[src/rtl/bure_pkg.sv]
// Shared types and helpers for the bure fetch stage.
package bure_pkg;

    localparam int unsigned IFQ_ADDR_W  = 32;
    localparam int unsigned IFQ_INSTR_W = 32;
    localparam int unsigned INSTR_BYTES = IFQ_INSTR_W / 8;

    typedef struct packed {
        logic [IFQ_INSTR_W-1:0] instr;
        logic [IFQ_ADDR_W-1:0]  addr;
    } ifq_entry_t;

    // Width of a pointer/counter able to index `depth` positions; never below 1 bit.
    function automatic int unsigned ptr_width(input int unsigned depth);
        return (depth <= 1) ? 1 : $clog2(depth);
    endfunction

endpackage

[src/rtl/cg_sync_fifo.sv]
// Synchronous FIFO with flush; push while full is accepted when a pop happens in the same cycle.
module cg_sync_fifo
    import bure_pkg::*;
#(
    parameter int unsigned WIDTH = 8,
    parameter int unsigned DEPTH = 4
) (
    input  logic                              i_clk,
    input  logic                              i_rstn,
    input  logic                              i_flush,
    input  logic                              i_push,
    input  logic [WIDTH-1:0]                  i_data,
    input  logic                              i_pop,
    output logic [WIDTH-1:0]                  o_data,
    output logic [ptr_width(DEPTH + 1)-1:0]   o_count
);

    localparam int unsigned PtrW = ptr_width(DEPTH);
    localparam int unsigned CntW = ptr_width(DEPTH + 1);
    localparam logic [PtrW-1:0] LastIdx = PtrW'(DEPTH - 1);

    logic [WIDTH-1:0] mem_q [DEPTH];
    logic [PtrW-1:0]  wr_ptr_q;
    logic [PtrW-1:0]  rd_ptr_q;
    logic [CntW-1:0]  count_q;
    logic             empty;
    logic             full;
    logic             do_push;
    logic             do_pop;

    always_comb begin
        empty   = (count_q == '0);
        full    = (count_q == CntW'(DEPTH));
        do_pop  = i_pop && !empty;
        do_push = i_push && (!full || do_pop);
    end

    always_ff @(posedge i_clk) begin
        if (!i_rstn || i_flush) begin
            wr_ptr_q <= '0;
            rd_ptr_q <= '0;
            count_q  <= '0;
        end else begin
            if (do_push) wr_ptr_q <= (wr_ptr_q == LastIdx) ? '0 : wr_ptr_q + PtrW'(1);
            if (do_pop)  rd_ptr_q <= (rd_ptr_q == LastIdx) ? '0 : rd_ptr_q + PtrW'(1);
            count_q <= count_q + CntW'(do_push) - CntW'(do_pop);
        end
    end

    // Storage is not reset; validity lives entirely in count_q.
    always_ff @(posedge i_clk) begin
        if (do_push && !i_flush) mem_q[wr_ptr_q] <= i_data;
    end

    assign o_data  = mem_q[rd_ptr_q];
    assign o_count = count_q;

endmodule

[src/rtl/bure_stage_ifq.sv]
// Instruction fetch queue: issues in-order memory reads under a credit limit and queues
// {instr, addr} pairs for decode; redirects flush the queue and discard stale responses.
module bure_stage_ifq
    import bure_pkg::*;
#(
    parameter int unsigned          ADDR_WIDTH      = IFQ_ADDR_W,
    parameter int unsigned          INSTR_WIDTH     = IFQ_INSTR_W,
    parameter int unsigned          FQ_DEPTH        = 4,
    parameter int unsigned          MAX_OUTSTANDING = 2,
    parameter logic [ADDR_WIDTH-1:0] RESET_PC       = '0
) (
    input  logic                   i_clk,
    input  logic                   i_rstn,
    input  logic                   i_redirect,
    input  logic [ADDR_WIDTH-1:0]  i_redirect_pc,
    output logic                   o_imem_raddr_valid,
    input  logic                   i_imem_raddr_ready,
    output logic [ADDR_WIDTH-1:0]  o_imem_raddr,
    input  logic                   i_imem_rdata_valid,
    output logic                   o_imem_rdata_ready,
    input  logic [INSTR_WIDTH-1:0] i_imem_rdata,
    output logic                   o_instr_valid,
    input  logic                   i_instr_ready,
    output logic [INSTR_WIDTH-1:0] o_instr,
    output logic [ADDR_WIDTH-1:0]  o_instr_addr
);

    localparam int unsigned InstrBytes = INSTR_WIDTH / 8;
    localparam int unsigned OutW       = ptr_width(MAX_OUTSTANDING + 1);
    localparam int unsigned QcW        = ptr_width(FQ_DEPTH + 1);
    localparam int unsigned EntW       = INSTR_WIDTH + ADDR_WIDTH;
    localparam logic [ADDR_WIDTH-1:0] AlignMask = ~ADDR_WIDTH'(InstrBytes - 1);
    localparam logic [ADDR_WIDTH-1:0] PcStep    = ADDR_WIDTH'(InstrBytes);

    logic [ADDR_WIDTH-1:0] pc_q;
    logic [OutW-1:0]       discard_q;
    logic [OutW-1:0]       af_count;
    logic [OutW-1:0]       outstanding;
    logic [QcW-1:0]        q_count;
    logic [ADDR_WIDTH-1:0] af_head;
    logic [EntW-1:0]       q_head;
    logic [31:0]           inflight;
    logic                  issue;
    logic                  rsp_keep;
    logic                  q_pop;

    // Discarded responses are tracked outside the address FIFO, which is flushed on redirect.
    always_comb begin
        outstanding        = af_count + discard_q;
        inflight           = 32'(outstanding) + 32'(q_count);
        o_imem_raddr_valid = i_rstn && !i_redirect && (32'(outstanding) < MAX_OUTSTANDING)
                             && (inflight < FQ_DEPTH);
        issue              = o_imem_raddr_valid && i_imem_raddr_ready;
        rsp_keep           = i_imem_rdata_valid && (discard_q == '0) && !i_redirect;
        o_instr_valid      = i_rstn && (q_count != '0);
        q_pop              = o_instr_valid && i_instr_ready && !i_redirect;
    end

    assign o_imem_raddr       = pc_q;
    assign o_imem_rdata_ready = 1'b1;
    assign o_instr            = q_head[EntW-1 -: INSTR_WIDTH];
    assign o_instr_addr       = q_head[ADDR_WIDTH-1:0];

    always_ff @(posedge i_clk) begin
        if (!i_rstn) begin
            pc_q      <= RESET_PC;
            discard_q <= '0;
        end else if (i_redirect) begin
            pc_q      <= i_redirect_pc & AlignMask;
            discard_q <= outstanding - OutW'(i_imem_rdata_valid);
        end else begin
            if (issue) pc_q <= pc_q + PcStep;
            if (i_imem_rdata_valid && (discard_q != '0)) discard_q <= discard_q - OutW'(1);
        end
    end

    always_ff @(posedge i_clk) begin
        if (i_rstn && i_imem_rdata_valid) begin
            assert (outstanding != '0)
            else $error("bure_stage_ifq: read response with no outstanding request");
        end
    end

    cg_sync_fifo #(
        .WIDTH (ADDR_WIDTH),
        .DEPTH (MAX_OUTSTANDING)
    ) u_addr_fifo (
        .i_clk   (i_clk),
        .i_rstn  (i_rstn),
        .i_flush (i_redirect),
        .i_push  (issue),
        .i_data  (pc_q),
        .i_pop   (rsp_keep),
        .o_data  (af_head),
        .o_count (af_count)
    );

    cg_sync_fifo #(
        .WIDTH (EntW),
        .DEPTH (FQ_DEPTH)
    ) u_instr_fifo (
        .i_clk   (i_clk),
        .i_rstn  (i_rstn),
        .i_flush (i_redirect),
        .i_push  (rsp_keep),
        .i_data  ({i_imem_rdata, af_head}),
        .i_pop   (q_pop),
        .o_data  (q_head),
        .o_count (q_count)
    );

endmodule

[config.mk]
export PLATFORM = ihp-sg13g2
export DESIGN_NAME = bure_stage_ifq
export DESIGN_NICKNAME = d
export VERILOG_FILES = /design/src/rtl/bure_pkg.sv /design/src/rtl/cg_sync_fifo.sv /design/src/rtl/bure_stage_ifq.sv
export SDC_FILE = /design/constraint.sdc
export NUM_CORES = 1
export LEC_CHECK = 0
export ABC_AREA = 0
export ABC_CLOCK_PERIOD_IN_PS = 3300
export BUFFER_PORTS_ARGS = -buffer_cell sg13g2_buf_2
export CORE_UTILIZATION = 55
export DETAILED_ROUTE_END_ITERATION = 16
export GPL_TIMING_DRIVEN = 0
export HOLD_SLACK_MARGIN = 0.05
export PLACE_DENSITY = 0.86
export SLEW_MARGIN = 10
export SYNTH_ARGS = -nofsm -noshare
export SYNTH_HDL_FRONTEND = slang
export SYNTH_HIERARCHICAL = 1
export SYNTH_SLANG_ARGS = --single-unit
[constraint.sdc]
create_clock -name i_clk -period 3.3 [get_ports i_clk]
set_input_delay 0.66 -clock i_clk [delete_from_list [all_inputs] [get_ports i_clk]]
set_output_delay 0.66 -clock i_clk [all_outputs]
set_load 0.005 [all_outputs]
# Word-level counts from Yosys, hierarchy flattened
# Memory sizes are Yosys's and may differ from the RTL's. A register that Yosys moved wholly into a read port is not among the register bits.
# Index checks and enable logic that the tools add are counted.
# totals
register_bits,45
inputBits,70
mem_count,2
out_inout_bits,99
wordCells,80
ram_bits,320
# memory_table
name,words,width,read_ports,rd_ports_with_merged_regs,wr,line_no,text
u_instr_fifo.mem_q,4,64,1,1,1,cg_sync_fifo.sv:22,logic [WIDTH-1:0] mem_q [DEPTH];
u_addr_fifo.mem_q,2,32,1,1,1,cg_sync_fifo.sv:22,
# classes
n_lt_le_gt_ge,2
eq_ne,4
n_mux,16
add_sub_neg,13
reduce_logical,33
bitwise,1
# op_table
operator,n
32-bit two-way mux,2
"32-bit by 3-bit adder with 32-bit output, second input constant",1
1-bit logical AND,16
2-bit two-way mux,6
1-bit two-way mux,8
"2-bit == test, second input constant",3
1-bit logical NOT,6
2-bit nonzero test,3
"2-bit by 1-bit adder with 2-bit output, second input constant",2
2-bit by 3-bit adder with 4-bit output,1
2-bit logical NOT,2
"4-bit by 3-bit less-than comparator with 1-bit output, second input constant",1
2-bit by 1-bit subtractor with 2-bit output,2
3-bit by 1-bit adder with 3-bit output,1
"3-bit == test, second input constant",1
3-bit logical NOT,1
1-bit logical OR,3
3-bit nonzero test,1
3-bit by 1-bit subtractor with 3-bit output,1
"1-bit adder, second input constant",2
2-bit by 1-bit adder with 2-bit output,1
2-bit adder,1
"2-bit less-than comparator, second input constant",1
2-bit OR reduction,1
other kinds (2),2

# Longest topological paths before layout
# Gate-level depths: netlist of the first run.
# logic_depth
word_depth,10
mapped_depth,12
depth_no_buf,8

# By module
# The synthesis of the first run kept the hierarchy.
# modules_own_cells
mod,area_per_inst_um2,cells_per_inst,n_inst,seq_area_each_um2
cg_sync_fifo (u_instr_fifo),21682.1,683,1,12982.0
cg_sync_fifo (u_addr_fifo),5537.5,200,1,3380.2
bure_stage_ifq,3994.6,282,1,1567.6

# Least setup slack after synthesis of the first run
# OpenSTA, ideal clock, no wires.
# synth_timing
path_kind,in2reg
startpoint,in i_redirect
endpoint,mem u_addr_fifo/mem_q[0][6] (netlist name)
stages,12
n_path_buf,5
path_slack_ps,974
arrival_time_ps,2204
required_ps,3178
setup_time_ps,122
cell_sequence,buf_1 -> nor2_1 -> and3_1 -> nand3_1 -> buf_2 -> inv_1 -> buf_4 -> buf_1 -> o21ai_1 -> nor3_2 -> buf_8 -> mux2_1
# synth_via
elab_chain_len,9
elab_cells_between_ends,12
# synth_lines
item,line_no,text
from (decl),bure_stage_ifq.sv:14,"input logic i_redirect,"
1-bit logical NOT,bure_stage_ifq.sv:51,o_imem_raddr_valid = i_rstn && !i_redirect && (32'(outstanding) < MAX_OUTSTANDING)
1-bit logical AND (2 in series),bure_stage_ifq.sv:51,
1-bit logical AND,bure_stage_ifq.sv:52,&& (inflight < FQ_DEPTH);
1-bit logical AND,bure_stage_ifq.sv:53,issue = o_imem_raddr_valid && i_imem_raddr_ready;
net issue,bure_stage_ifq.sv:43,logic issue;
1-bit logical AND,cg_sync_fifo.sv:35,do_push = i_push && (!full || do_pop);
1-bit logical AND,cg_sync_fifo.sv:52,if (do_push && !i_flush) mem_q[wr_ptr_q] <= i_data;
1-bit two-way mux,cg_sync_fifo.sv:52,
1-bit two-way mux (not written as such),cg_sync_fifo.sv:52,
to (decl),cg_sync_fifo.sv:22,
# The timed path passes the listed nets, and every way through them passes these cells.

# Final worst setup path of the first run
# layout_timing
startpoint,in i_redirect
endpoint,mem u_instr_fifo/mem_q[2][20] (netlist name)
# layout_via
elab_cells_between_ends,9
# layout_lines
item,line_no,text
1-bit logical NOT,bure_stage_ifq.sv:54,rsp_keep = i_imem_rdata_valid && (discard_q == '0) && !i_redirect;
1-bit logical AND,bure_stage_ifq.sv:54,
net rsp_keep,bure_stage_ifq.sv:44,logic rsp_keep;
1-bit logical AND,cg_sync_fifo.sv:35,
1-bit logical AND,cg_sync_fifo.sv:52,
1-bit two-way mux,cg_sync_fifo.sv:52,
1-bit two-way mux (not written as such),cg_sync_fifo.sv:52,
to (decl),cg_sync_fifo.sv:22,
# The timed path passes the listed nets, and every way through them passes these cells.

==> results of run 1 <==
==> repair_timing <==
| item | 4_1_cts | 5_1_grt |
|---|---|---|
| resized for setup | 5 | 24 |
| pin swaps | 1 | 2 |
| endpoints found under the setup margin | 208 | 224 |
| setup buffers | 3 | 2 |
| gates cloned | 0 | 0 |
==> report_power, final <==
group	switching, mW	total, mW	internal [mW]
Clock	1.24	3.54	2.30
Combinational	0.374	0.930	0.556
Sequential	0.155	6.71	6.55
==> worst paths after layout <==
path | start | to | slack, ns | depth (start not counted)
max reg2reg | u_addr_fifo/o_count[1] | u_addr_fifo/mem_q[1][26] | 0.44 | 17
min reg2reg | u_instr_fifo/mem_q[2][31] | u_instr_fifo/mem_q[2][31] | 0.31 | 1
min | u_instr_fifo/mem_q[2][31] | u_instr_fifo/mem_q[2][31] | 0.31 | 1
max | i_redirect | u_instr_fifo/mem_q[2][20] | 0.14 | 18
==> layout make-up <==
cell class / count / area, um^2 / area share [%]
sequential: 366 / 17900 / 46.7
multi-input combinational: 699 / 11700 / 30.3
tie: 373 / 2710 / 7.04
clock buffer: 57 / 2390 / 6.22
timing repair buffer: 242 / 2130 / 5.55
buffer: 79 / 1510 / 3.92
inverter: 17 / 94.3 / 0.246
clock inverter: 1 / 7.26 / 0.0189
==> sequential cells by signal, indices dropped and copies added (netlist names), named ones only <==
register	flops
discard_q	2
o_imem_raddr	30
u_addr_fifo/mem_q	64
u_addr_fifo/o_count	2
u_addr_fifo/rd_ptr_q	1
u_addr_fifo/wr_ptr_q	1
u_instr_fifo/mem_q	256
u_instr_fifo/o_count	3
u_instr_fifo/rd_ptr_q	2
u_instr_fifo/wr_ptr_q	2
==> layout by cell type (no fill, tap or decap), types with 22 or more instances in the layout <==
cell	instances
dfrbpq_1	366
mux2_1	355
o21ai_1	30
nand2_1	22
tiehi	367
a21oi_1	39
buf_16	60
nor2_1	38
mux4_1	64
buf_8	35
buf_2	200
buf_1	74
==> kinds of logic after synthesis <==
family	Yosys count
AO/OA/AOI/OAI	93
XOR/XNOR	12
buffers and inverters	96
flip-flops	366
multiplexers	423
other	4
AND/OR/NAND/NOR	171
==> metal layers <==
metal	track usage, %	routed length (um)	up-vias
Metal1	-	-	5626
Metal2	24.0	30300	4793
Metal3	14.9	23900	208
Metal4	0.253	1420	2
Metal5	0	0	-
==> qor.yml, run 1 <==
status:
  status: "completed"
yosys:
  synth_top_area_share_pct: 57.4
  yosys.area.top_type: "dfrbpq_1"
  synth_xor_area_share_pct: 0.558
  synth_area_leaders: "dfrbpq_1, mux2_1, mux4_1"
  muxShareOfSynthArea_pct: 28.7
  yosys_warnings: 5
  yosys.area_share.simple_pct: 5.17
  synth_cell_types: 41
  yosysSeqAreaShare_pct: 57.4
  yosys-top-cells-count: "dfrbpq_1, mux2_1, mux4_1"
  ys.flop_type: "dfrbpq_1"
  synth_compound_area_share_pct: 2.90
  yosys_register_bits: 366
  netlist_instances: 1165
  synth_most_common_cell: "dfrbpq_1"
  syn_area_per_cell_um2: 26.8
  synth_area_um2: 31200
  synth_comb_area_leader: "multiplexers"
clocking:
  cts_buffers: 55
  postCtsHoldBufs: 0
  cts_tree: "built"
  clock-sinks: 366
  clk-insertion-delay-late_ns: 0.32
  clk_pin_slew_ns: 0.03
  htree_num_levels: 3
  clockBufferDepth: 3
  cts_root_buffer: "buf_8"
routing:
  routed_wl_mm: 55.6
  vias: 10600
  viasPerCell: 5.80
  drtAntennaViolNets: 0
  drc_errors: 0
  wl_per_cell_um: 30.3
  detail_route.first_pass.iterations: 4
  drt_iter0_drc: 546
layout:
  final_area_um2: 38400
  fin_util_pct: 69.0
  final-instance-count-excl-fill: 1834
  antenna_cells: 0
  drive_gt1_share_pct: 17.5
  syn_to_final_growth_pct: 23.1
  n_fill_cell: 2296
  final_nets: 1903
sta:
  worst_pin_slew_ns: 0.459
  maxSlewViolCount: 0
  drv_fanout: 0
  worst_hold_slack_ns: 0.313
  maxSlewHeadroom_pct: 81.7
  tns_ns: 0
  hold_viol_final: 0
  worst_slack_ns: 0.140
  min_period_ns: 3.16
  fmax_ghz: 0.316
  finalCritPeriodShare_pct: 95.7
  clock_skew_ns: 0.0121
  grt_setup_unrepaired: "false"
  setup_viol: 0
worst_setup_path:
  cpMostUsedCell: "buf_1"
  cp_cell_sequence: "buf_2 -> buf_1 -> buf_1 -> buf_1 -> buf_1 -> buf_1 -> buf_1 -> nor3_2 -> buf_2 -> inv_2 -> a21o_1 -> buf_4 -> nor4_2 -> buf_8 -> buf_2 -> buf_8 -> buf_2 -> mux2_1"
  slowest_delay_ns: 0.22
  crit_path_max_fanout: 8
  crit_family: "buffers and inverters"
  cp.arrival_ns: 3.35
  cp-end-kind: "flip-flop"
  required_ns: 3.49
  cp-start-kind: "input pin"
  path_class: "input pin to flip-flop"
  crit_slowest_cell: "buf_2"
  path_buf_inv: 14
place:
  numPortBuffers: 163
  placed_cell_area_um2: 35900
  dpl.hpwl_mm: 42.4
  dpl_worst_slack_ns: -0.641
  gp_congestion: 0.532
  post-place-cells: 1771
worst_hold_path:
  hold_class: "flip-flop to flip-flop"
flow_run:
  drv_cap: 0
floorplanning:
  tapCellCount: 0
  die_area_um2: 74700
  fp.dieH_um: 273
  core_area_um2: 55700
  io_pins: 169
  initial_core_util_pct: 56.1
  std_cell_rows: 62
  fp.dieW_um: 273
global_route:
  grt_first_pass_wirelength_mm: 83.7
  overflow: 0
  antenna_found_initial: 0
  grt_start_max_net_pins: 9
  grt_use_total_pct: 9.56
  grt_pass1_vias: 11600
pwr:
  p_leak_nw: 1380
  report.power.total_mw: 11.2
  ir_drop_mv: 4.13
  p_per_area_nw_per_um2: 291
Power figures use the tool's default switching activity.
==> run 2: changes to the inputs <==
Settings changed: ABC_CLOCK_PERIOD_IN_PS 3300 to 3500.
Clock period 3.3 ns to 3.5 ns, I/O delays scaled along.
==> qor.yml, run 2 (synthesis gave the netlist of run 1 again) <==
pwr:
  report.power.total_mw: 10.5  # -5.7%
  p_leak_nw: 1380  # about the same
  ir_drop_mv: 3.88  # -6.0%
  p_per_area_nw_per_um2: 275  # -5.6%
status:
  status: "completed"
sta:
  maxSlewHeadroom_pct: 81.6  # about the same
  fmax_ghz: 0.299
  min_period_ns: 3.34
  finalCritPeriodShare_pct: 95.4
  setup_viol: 0  # unchanged
  clock_skew_ns: 0.0116  # -0.000510 ns
  tns_ns: 0  # unchanged
  hold_viol_final: 0  # unchanged
  worst_pin_slew_ns: 0.460  # +0.00166 ns
  drv_fanout: 0  # unchanged
  maxSlewViolCount: 0  # unchanged
floorplanning:
  tapCellCount: 0  # unchanged
  fp.dieH_um: 273  # unchanged
  initial_core_util_pct: 56.1  # unchanged
  fp.dieW_um: 273  # unchanged
  die_area_um2: 74700  # unchanged
  core_area_um2: 55700  # unchanged
  io_pins: 169  # unchanged
  std_cell_rows: 62  # unchanged
layout:
  antenna_cells: 0  # unchanged
  drive_gt1_share_pct: 16.2  # -1.3 points
  syn_to_final_growth_pct: 23.0
  final_area_um2: 38400  # -0.12%
  fin_util_pct: 68.9  # -0.085 points
  final-instance-count-excl-fill: 1833  # -0.055%
  mostFrequentLayoutCells: "tiehi, dfrbpq_1, mux2_1"
  largest_reg_flops: 256  # unchanged
  n_fill_cell: 2300  # +0.17%
  final_nets: 1902  # -0.053%
  top_register: "u_instr_fifo/mem_q"
  layout_commonest_cell: "tiehi"
routing:
  routed_wl_mm: 55.5  # -0.13%
  vias: 10600  # +0.10%
  drtAntennaViolNets: 0  # unchanged
  metal3_length_mm: 23.9  # -0.13%
  detail_route.first_pass.iterations: 5  # +1
  metal2Wirelength_mm: 30.3  # about the same
  dr_wl_metal4_mm: 1.36  # -4.2%
  wl_per_cell_um: 30.3  # about the same
  viasPerCell: 5.80  # +0.16%
  top_layer: "Metal5"
  drc_errors: 0  # unchanged
  drt_iter0_drc: 494  # -9.5%
worst_hold_path:
  holdPathStages: 1  # unchanged
  hold_end: "u_instr_fifo/mem_q[2][31]"
  hold_class: "flip-flop to flip-flop"
  hold_start: "u_instr_fifo/mem_q[2][31]"
place:
  gp_congestion: 0.532  # unchanged
  dpl.hpwl_mm: 42.4  # unchanged
  numPortBuffers: 163  # unchanged
  post-place-cells: 1771  # unchanged
  placed_cell_area_um2: 35900  # unchanged
worst_setup_path:
  slowest_delay_ns: 0.28  # +0.06 ns
  path_class: "input pin to flip-flop"
  crit_slowest_cell: "buf_1"
  cp.arrival_ns: 3.53  # +0.18 ns
  required_ns: 3.69  # +0.20 ns
  cp-end-kind: "flip-flop"
  worstRegToRegCells: 17  # unchanged
  cp_cell_sequence: "buf_2 -> buf_1 -> buf_1 -> buf_1 -> buf_1 -> buf_1 -> buf_1 -> nor3_2 -> buf_2 -> inv_2 -> a21o_1 -> buf_4 -> nor4_2 -> buf_4 -> buf_2 -> buf_8 -> buf_1 -> mux2_1"
  cp-start-kind: "input pin"
  timing.rr.end: "u_addr_fifo/mem_q[1][2]"
  cpMostUsedCell: "buf_1"
  crit_path_max_fanout: 8  # unchanged
  r2r_start: "u_addr_fifo/o_count[1]"
  reg2reg_slack_ns: 0.59  # +0.15 ns
flow_run:
  drv_cap: 0  # unchanged
global_route:
  antenna_found_initial: 0  # unchanged
  grt_pass1_vias: 11600  # -0.13%
  grt_start_max_net_pins: 9  # unchanged
  grt_first_pass_wirelength_mm: 83.6  # -0.13%
  grt_use_total_pct: 9.55  # -0.012 points
  overflow: 0  # unchanged
clocking:
  htree_num_levels: 3  # unchanged
  clockBufferDepth: 3  # unchanged
  cts_buffers: 55  # unchanged
  clock-sinks: 366  # unchanged
  postCtsHoldBufs: 0  # unchanged
  clk_pin_slew_ns: 0.03  # about the same
  cts_tree: "built"
  clk-insertion-delay-late_ns: 0.32  # about the same
  cts_root_buffer: "buf_8"
run 2: cell count changes in the layout (fill, tap and decap cells not counted), sizes merged:
cell / previous run / this run
buf: 378 / 377
run 2: critical path: cells and delay by family:
kind / cells / cell delay (ns)
AO/OA/AOI/OAI: 1 / 0.11
buffers and inverters: 14 / 2.16
multiplexers: 1 / 0.24
AND/OR/NAND/NOR: 2 / 0.32
run 2: layer usage:
layer / track usage (%) / up-vias
Metal2: 24.0 / 4801
Metal4: 0.253 / 2
Metal5: 0 / -
Metal1: - / 5638
Metal3: 14.9 / 199
run 2: power breakdown:
group	internal (mW)	switching, mW
logic	0.523	0.352
clock network	2.17	1.16
registers	6.18	0.146
total	8.87	1.66
run 2: worst max-delay path by stage:
stage / startpoint / end / slack, ns / cells past startpoint
floorplan: i_redirect / u_addr_fifo/mem_q[0][6] / 1.13 / 12
global placement: i_redirect / u_instr_fifo/mem_q[3][27] / 0.56 / 13
detailed placement: i_redirect / u_instr_fifo/mem_q[1][37] / -0.48 / 18
CTS: i_redirect / u_instr_fifo/mem_q[1][23] / 0.04 / 18
global route: i_redirect / u_instr_fifo/mem_q[1][23] / -0.0001 / 18
finish: i_redirect / u_instr_fifo/mem_q[3][41] / 0.16 / 18
run 2: through the flow:
| stage | setup WS, ns | hold WS, ns |
|---|---|---|
| 4_1_cts | 0.0392 | 0.318 |
| 5_1_grt | -0.000114 | 0.323 |
| 2_1_floorplan | 1.13 | 0.299 |
| 6_report | 0.161 | 0.313 |
| 3_5_place_dp | -0.481 | 0.309 |
| 3_3_place_gp | 0.564 | 0.307 |
run 2: timing repair:
item	in CTS	in global routing
setup buffers	0	4
pin swaps	0	2
setup endpoints to repair	176	217
gates resized for setup	4	1
run 2: layout make-up:
type                    instances  area (um^2)  area share (%)
plain buffers                  79         1510            3.93
clock buffers                  57         2390            6.23
clock inverters                 1         7.26          0.0189
inverters                      17         94.3           0.246
multi-input cells             699        11700            30.4
flip-flops and latches        366        17900            46.7
tie cells                     373         2710            7.05
repair buffers                241         2080            5.43
==> run 3: changes to the inputs <==
Settings changed: ABC_CLOCK_PERIOD_IN_PS 3500 to 3300, CAP_MARGIN from default to 20, CORE_ASPECT_RATIO from default to 0.5.
Clock period 3.5 ns to 3.3 ns, I/O delays scaled along.
==> qor.yml, run 3 (synthesis gave the netlist of run 1 again) <==
place:
  numPortBuffers: 163  # unchanged
  gp_congestion: 0.461  # -13%
  dpl_worst_slack_ns: -0.742  # -0.261 ns
  dpl.hpwl_mm: 43.4  # +2.4%
sta:
  finalCritPeriodShare_pct: 94.7
  grt_setup_unrepaired: "false"
  maxSlewViolCount: 0  # unchanged
  worst_slack_ns: 0.174  # +0.0127 ns
  drv_fanout: 0  # unchanged
  min_period_ns: 3.13
  hold_viol_final: 0  # unchanged
  setup_viol: 0  # unchanged
  fmax_ghz: 0.320
  maxSlewHeadroom_pct: 82.6  # +0.94 points
  worst_pin_slew_ns: 0.437  # -0.0235 ns
  clock_skew_ns: 0.0103  # -0.00131 ns
clocking:
  cts_buffers: 55  # unchanged
  clk_pin_slew_ns: 0.03  # about the same
  cts_tree: "built"
  clock-sinks: 366  # unchanged
  postCtsHoldBufs: 0  # unchanged
  cts_root_buffer: "buf_16"
  clockBufferDepth: 3  # unchanged
  clk-insertion-delay-late_ns: 0.28  # -0.04 ns
  htree_num_levels: 3  # unchanged
pwr:
  p_per_area_nw_per_um2: 296  # +7.7%
  p_leak_nw: 1400  # +1.5%
  ir_drop_mv: 3.26  # -16%
  report.power.total_mw: 11.4  # +8.4%
floorplanning:
  fp.dieH_um: 203  # -26%
  core_area_um2: 56000  # +0.50%
  tapCellCount: 0  # unchanged
  initial_core_util_pct: 55.8  # -0.28 points
  fp.dieW_um: 372  # +36%
  die_area_um2: 75700  # +1.4%
  io_pins: 169  # unchanged
  std_cell_rows: 44  # -29%
global_route:
  antenna_found_initial: 0  # unchanged
  grt_use_total_pct: 9.75  # +0.20 points
  grt_start_max_net_pins: 9  # unchanged
  grt_first_pass_wirelength_mm: 86.5  # +3.4%
  grt_pass1_vias: 11500  # -0.79%
  overflow: 0  # unchanged
worst_setup_path:
  required_ns: 3.45  # -0.24 ns
  slowest_delay_ns: 0.26  # -0.02 ns
  path_class: "input pin to flip-flop"
  cp.arrival_ns: 3.28  # -0.25 ns
  crit_path_max_fanout: 8  # unchanged
  crit_family: "buffers and inverters"
  cp-start-kind: "input pin"
  cpMostUsedCell: "buf_1"
  cp-end-kind: "flip-flop"
  crit_slowest_cell: "buf_1"
  cp_cell_sequence: "buf_2 -> buf_1 -> buf_1 -> buf_1 -> buf_1 -> buf_1 -> buf_2 -> nor3_2 -> buf_2 -> inv_2 -> a21o_1 -> buf_4 -> or4_1 -> buf_8 -> buf_4 -> buf_16 -> buf_1 -> mux2_1"
  path_buf_inv: 14  # unchanged
layout:
  top_register: "u_instr_fifo/mem_q"
  fin_util_pct: 69.0  # +0.094 points
  drive_gt1_share_pct: 17.0  # +0.80 points
  syn_to_final_growth_pct: 23.7
  largest_reg_flops: 256  # unchanged
  layout_commonest_cell: "tiehi"
  antenna_cells: 0  # unchanged
  final_nets: 1904  # +0.11%
  mostFrequentLayoutCells: "tiehi, dfrbpq_1, mux2_1"
routing:
  routed_wl_mm: 57.1  # +2.8%
  vias: 10700  # +0.48%
  viasPerCell: 5.83  # +0.37%
  drtAntennaViolNets: 0  # unchanged
  drc_errors: 0  # unchanged
  drt_iter0_drc: 487  # -1.4%
  wl_per_cell_um: 31.1  # +2.6%
  detail_route.first_pass.iterations: 5  # unchanged
flow_run:
  drv_cap: 0  # unchanged
status:
  status: "completed"
worst_hold_path:
  hold_class: "flip-flop to flip-flop"
## run 3: cell count changes in the layout (fill, tap and decap cells not counted)
cell	change
buf_16	+9
buf_8	-10
buf_1	-13
buf_2	+12
buf_4	+4
## run 3: area by class of cell
class / instances / area, um^2
clock inverters: 1 / 7.26
fillers: 2269 / 17300
inverters: 17 / 94.3
multi-input cells: 699 / 11700
plain buffers: 79 / 1510
flip-flops and latches: 366 / 17900
repair buffers: 243 / 2130
tie cells: 373 / 2710
clock buffers: 57 / 2590
## run 3: metrics by stage
stage               TNS [ns]  cells  instance area [um^2]  hold WS, ns
CTS                        0   1833                 38600        0.317
global route               0   1835                 38600        0.322
finish                     0   1835                 38600        0.313
floorplan                  0   1534                 33900        0.299
detailed placement   -170.02   1771                 35900        0.306
global placement           0   1697                 35400        0.308
## run 3: path summary, 6_finish.rpt
check / startpoint / endpoint / slack, ns / cells after the start
worst max-delay path: i_redirect / u_instr_fifo/mem_q[1][20] / 0.17 / 18
worst max register to register: u_addr_fifo/o_count[1] / u_addr_fifo/mem_q[1][4] / 0.51 / 16
worst min register to register: u_addr_fifo/mem_q[0][27] / u_addr_fifo/mem_q[0][27] / 0.31 / 1
worst min-delay path: u_addr_fifo/mem_q[0][27] / u_addr_fifo/mem_q[0][27] / 0.31 / 1
## run 3: per-layer routing
layer	up-vias	track usage, %	routed length [um]
Metal5	-	0	16
Metal2	4900	25.7	33100
Metal4	2	0.0559	993
Metal3	165	14.4	23000
Metal1	5624	-	-
## run 3: report_power, final
| group | switching [mW] | total [mW] | internal [mW] |
|---|---|---|---|
| Combinational | 0.365 | 0.921 | 0.556 |
| Clock | 1.28 | 3.79 | 2.51 |
| Sequential | 0.157 | 6.71 | 6.55 |
## run 3: repair_timing
item                                    in CTS  in global routing
pin swaps                                    2                  1
endpoints found under the hold margin        0                  0
endpoints found under the setup margin     291                224
setup buffers                                4                  3
resized for setup                           17                  6
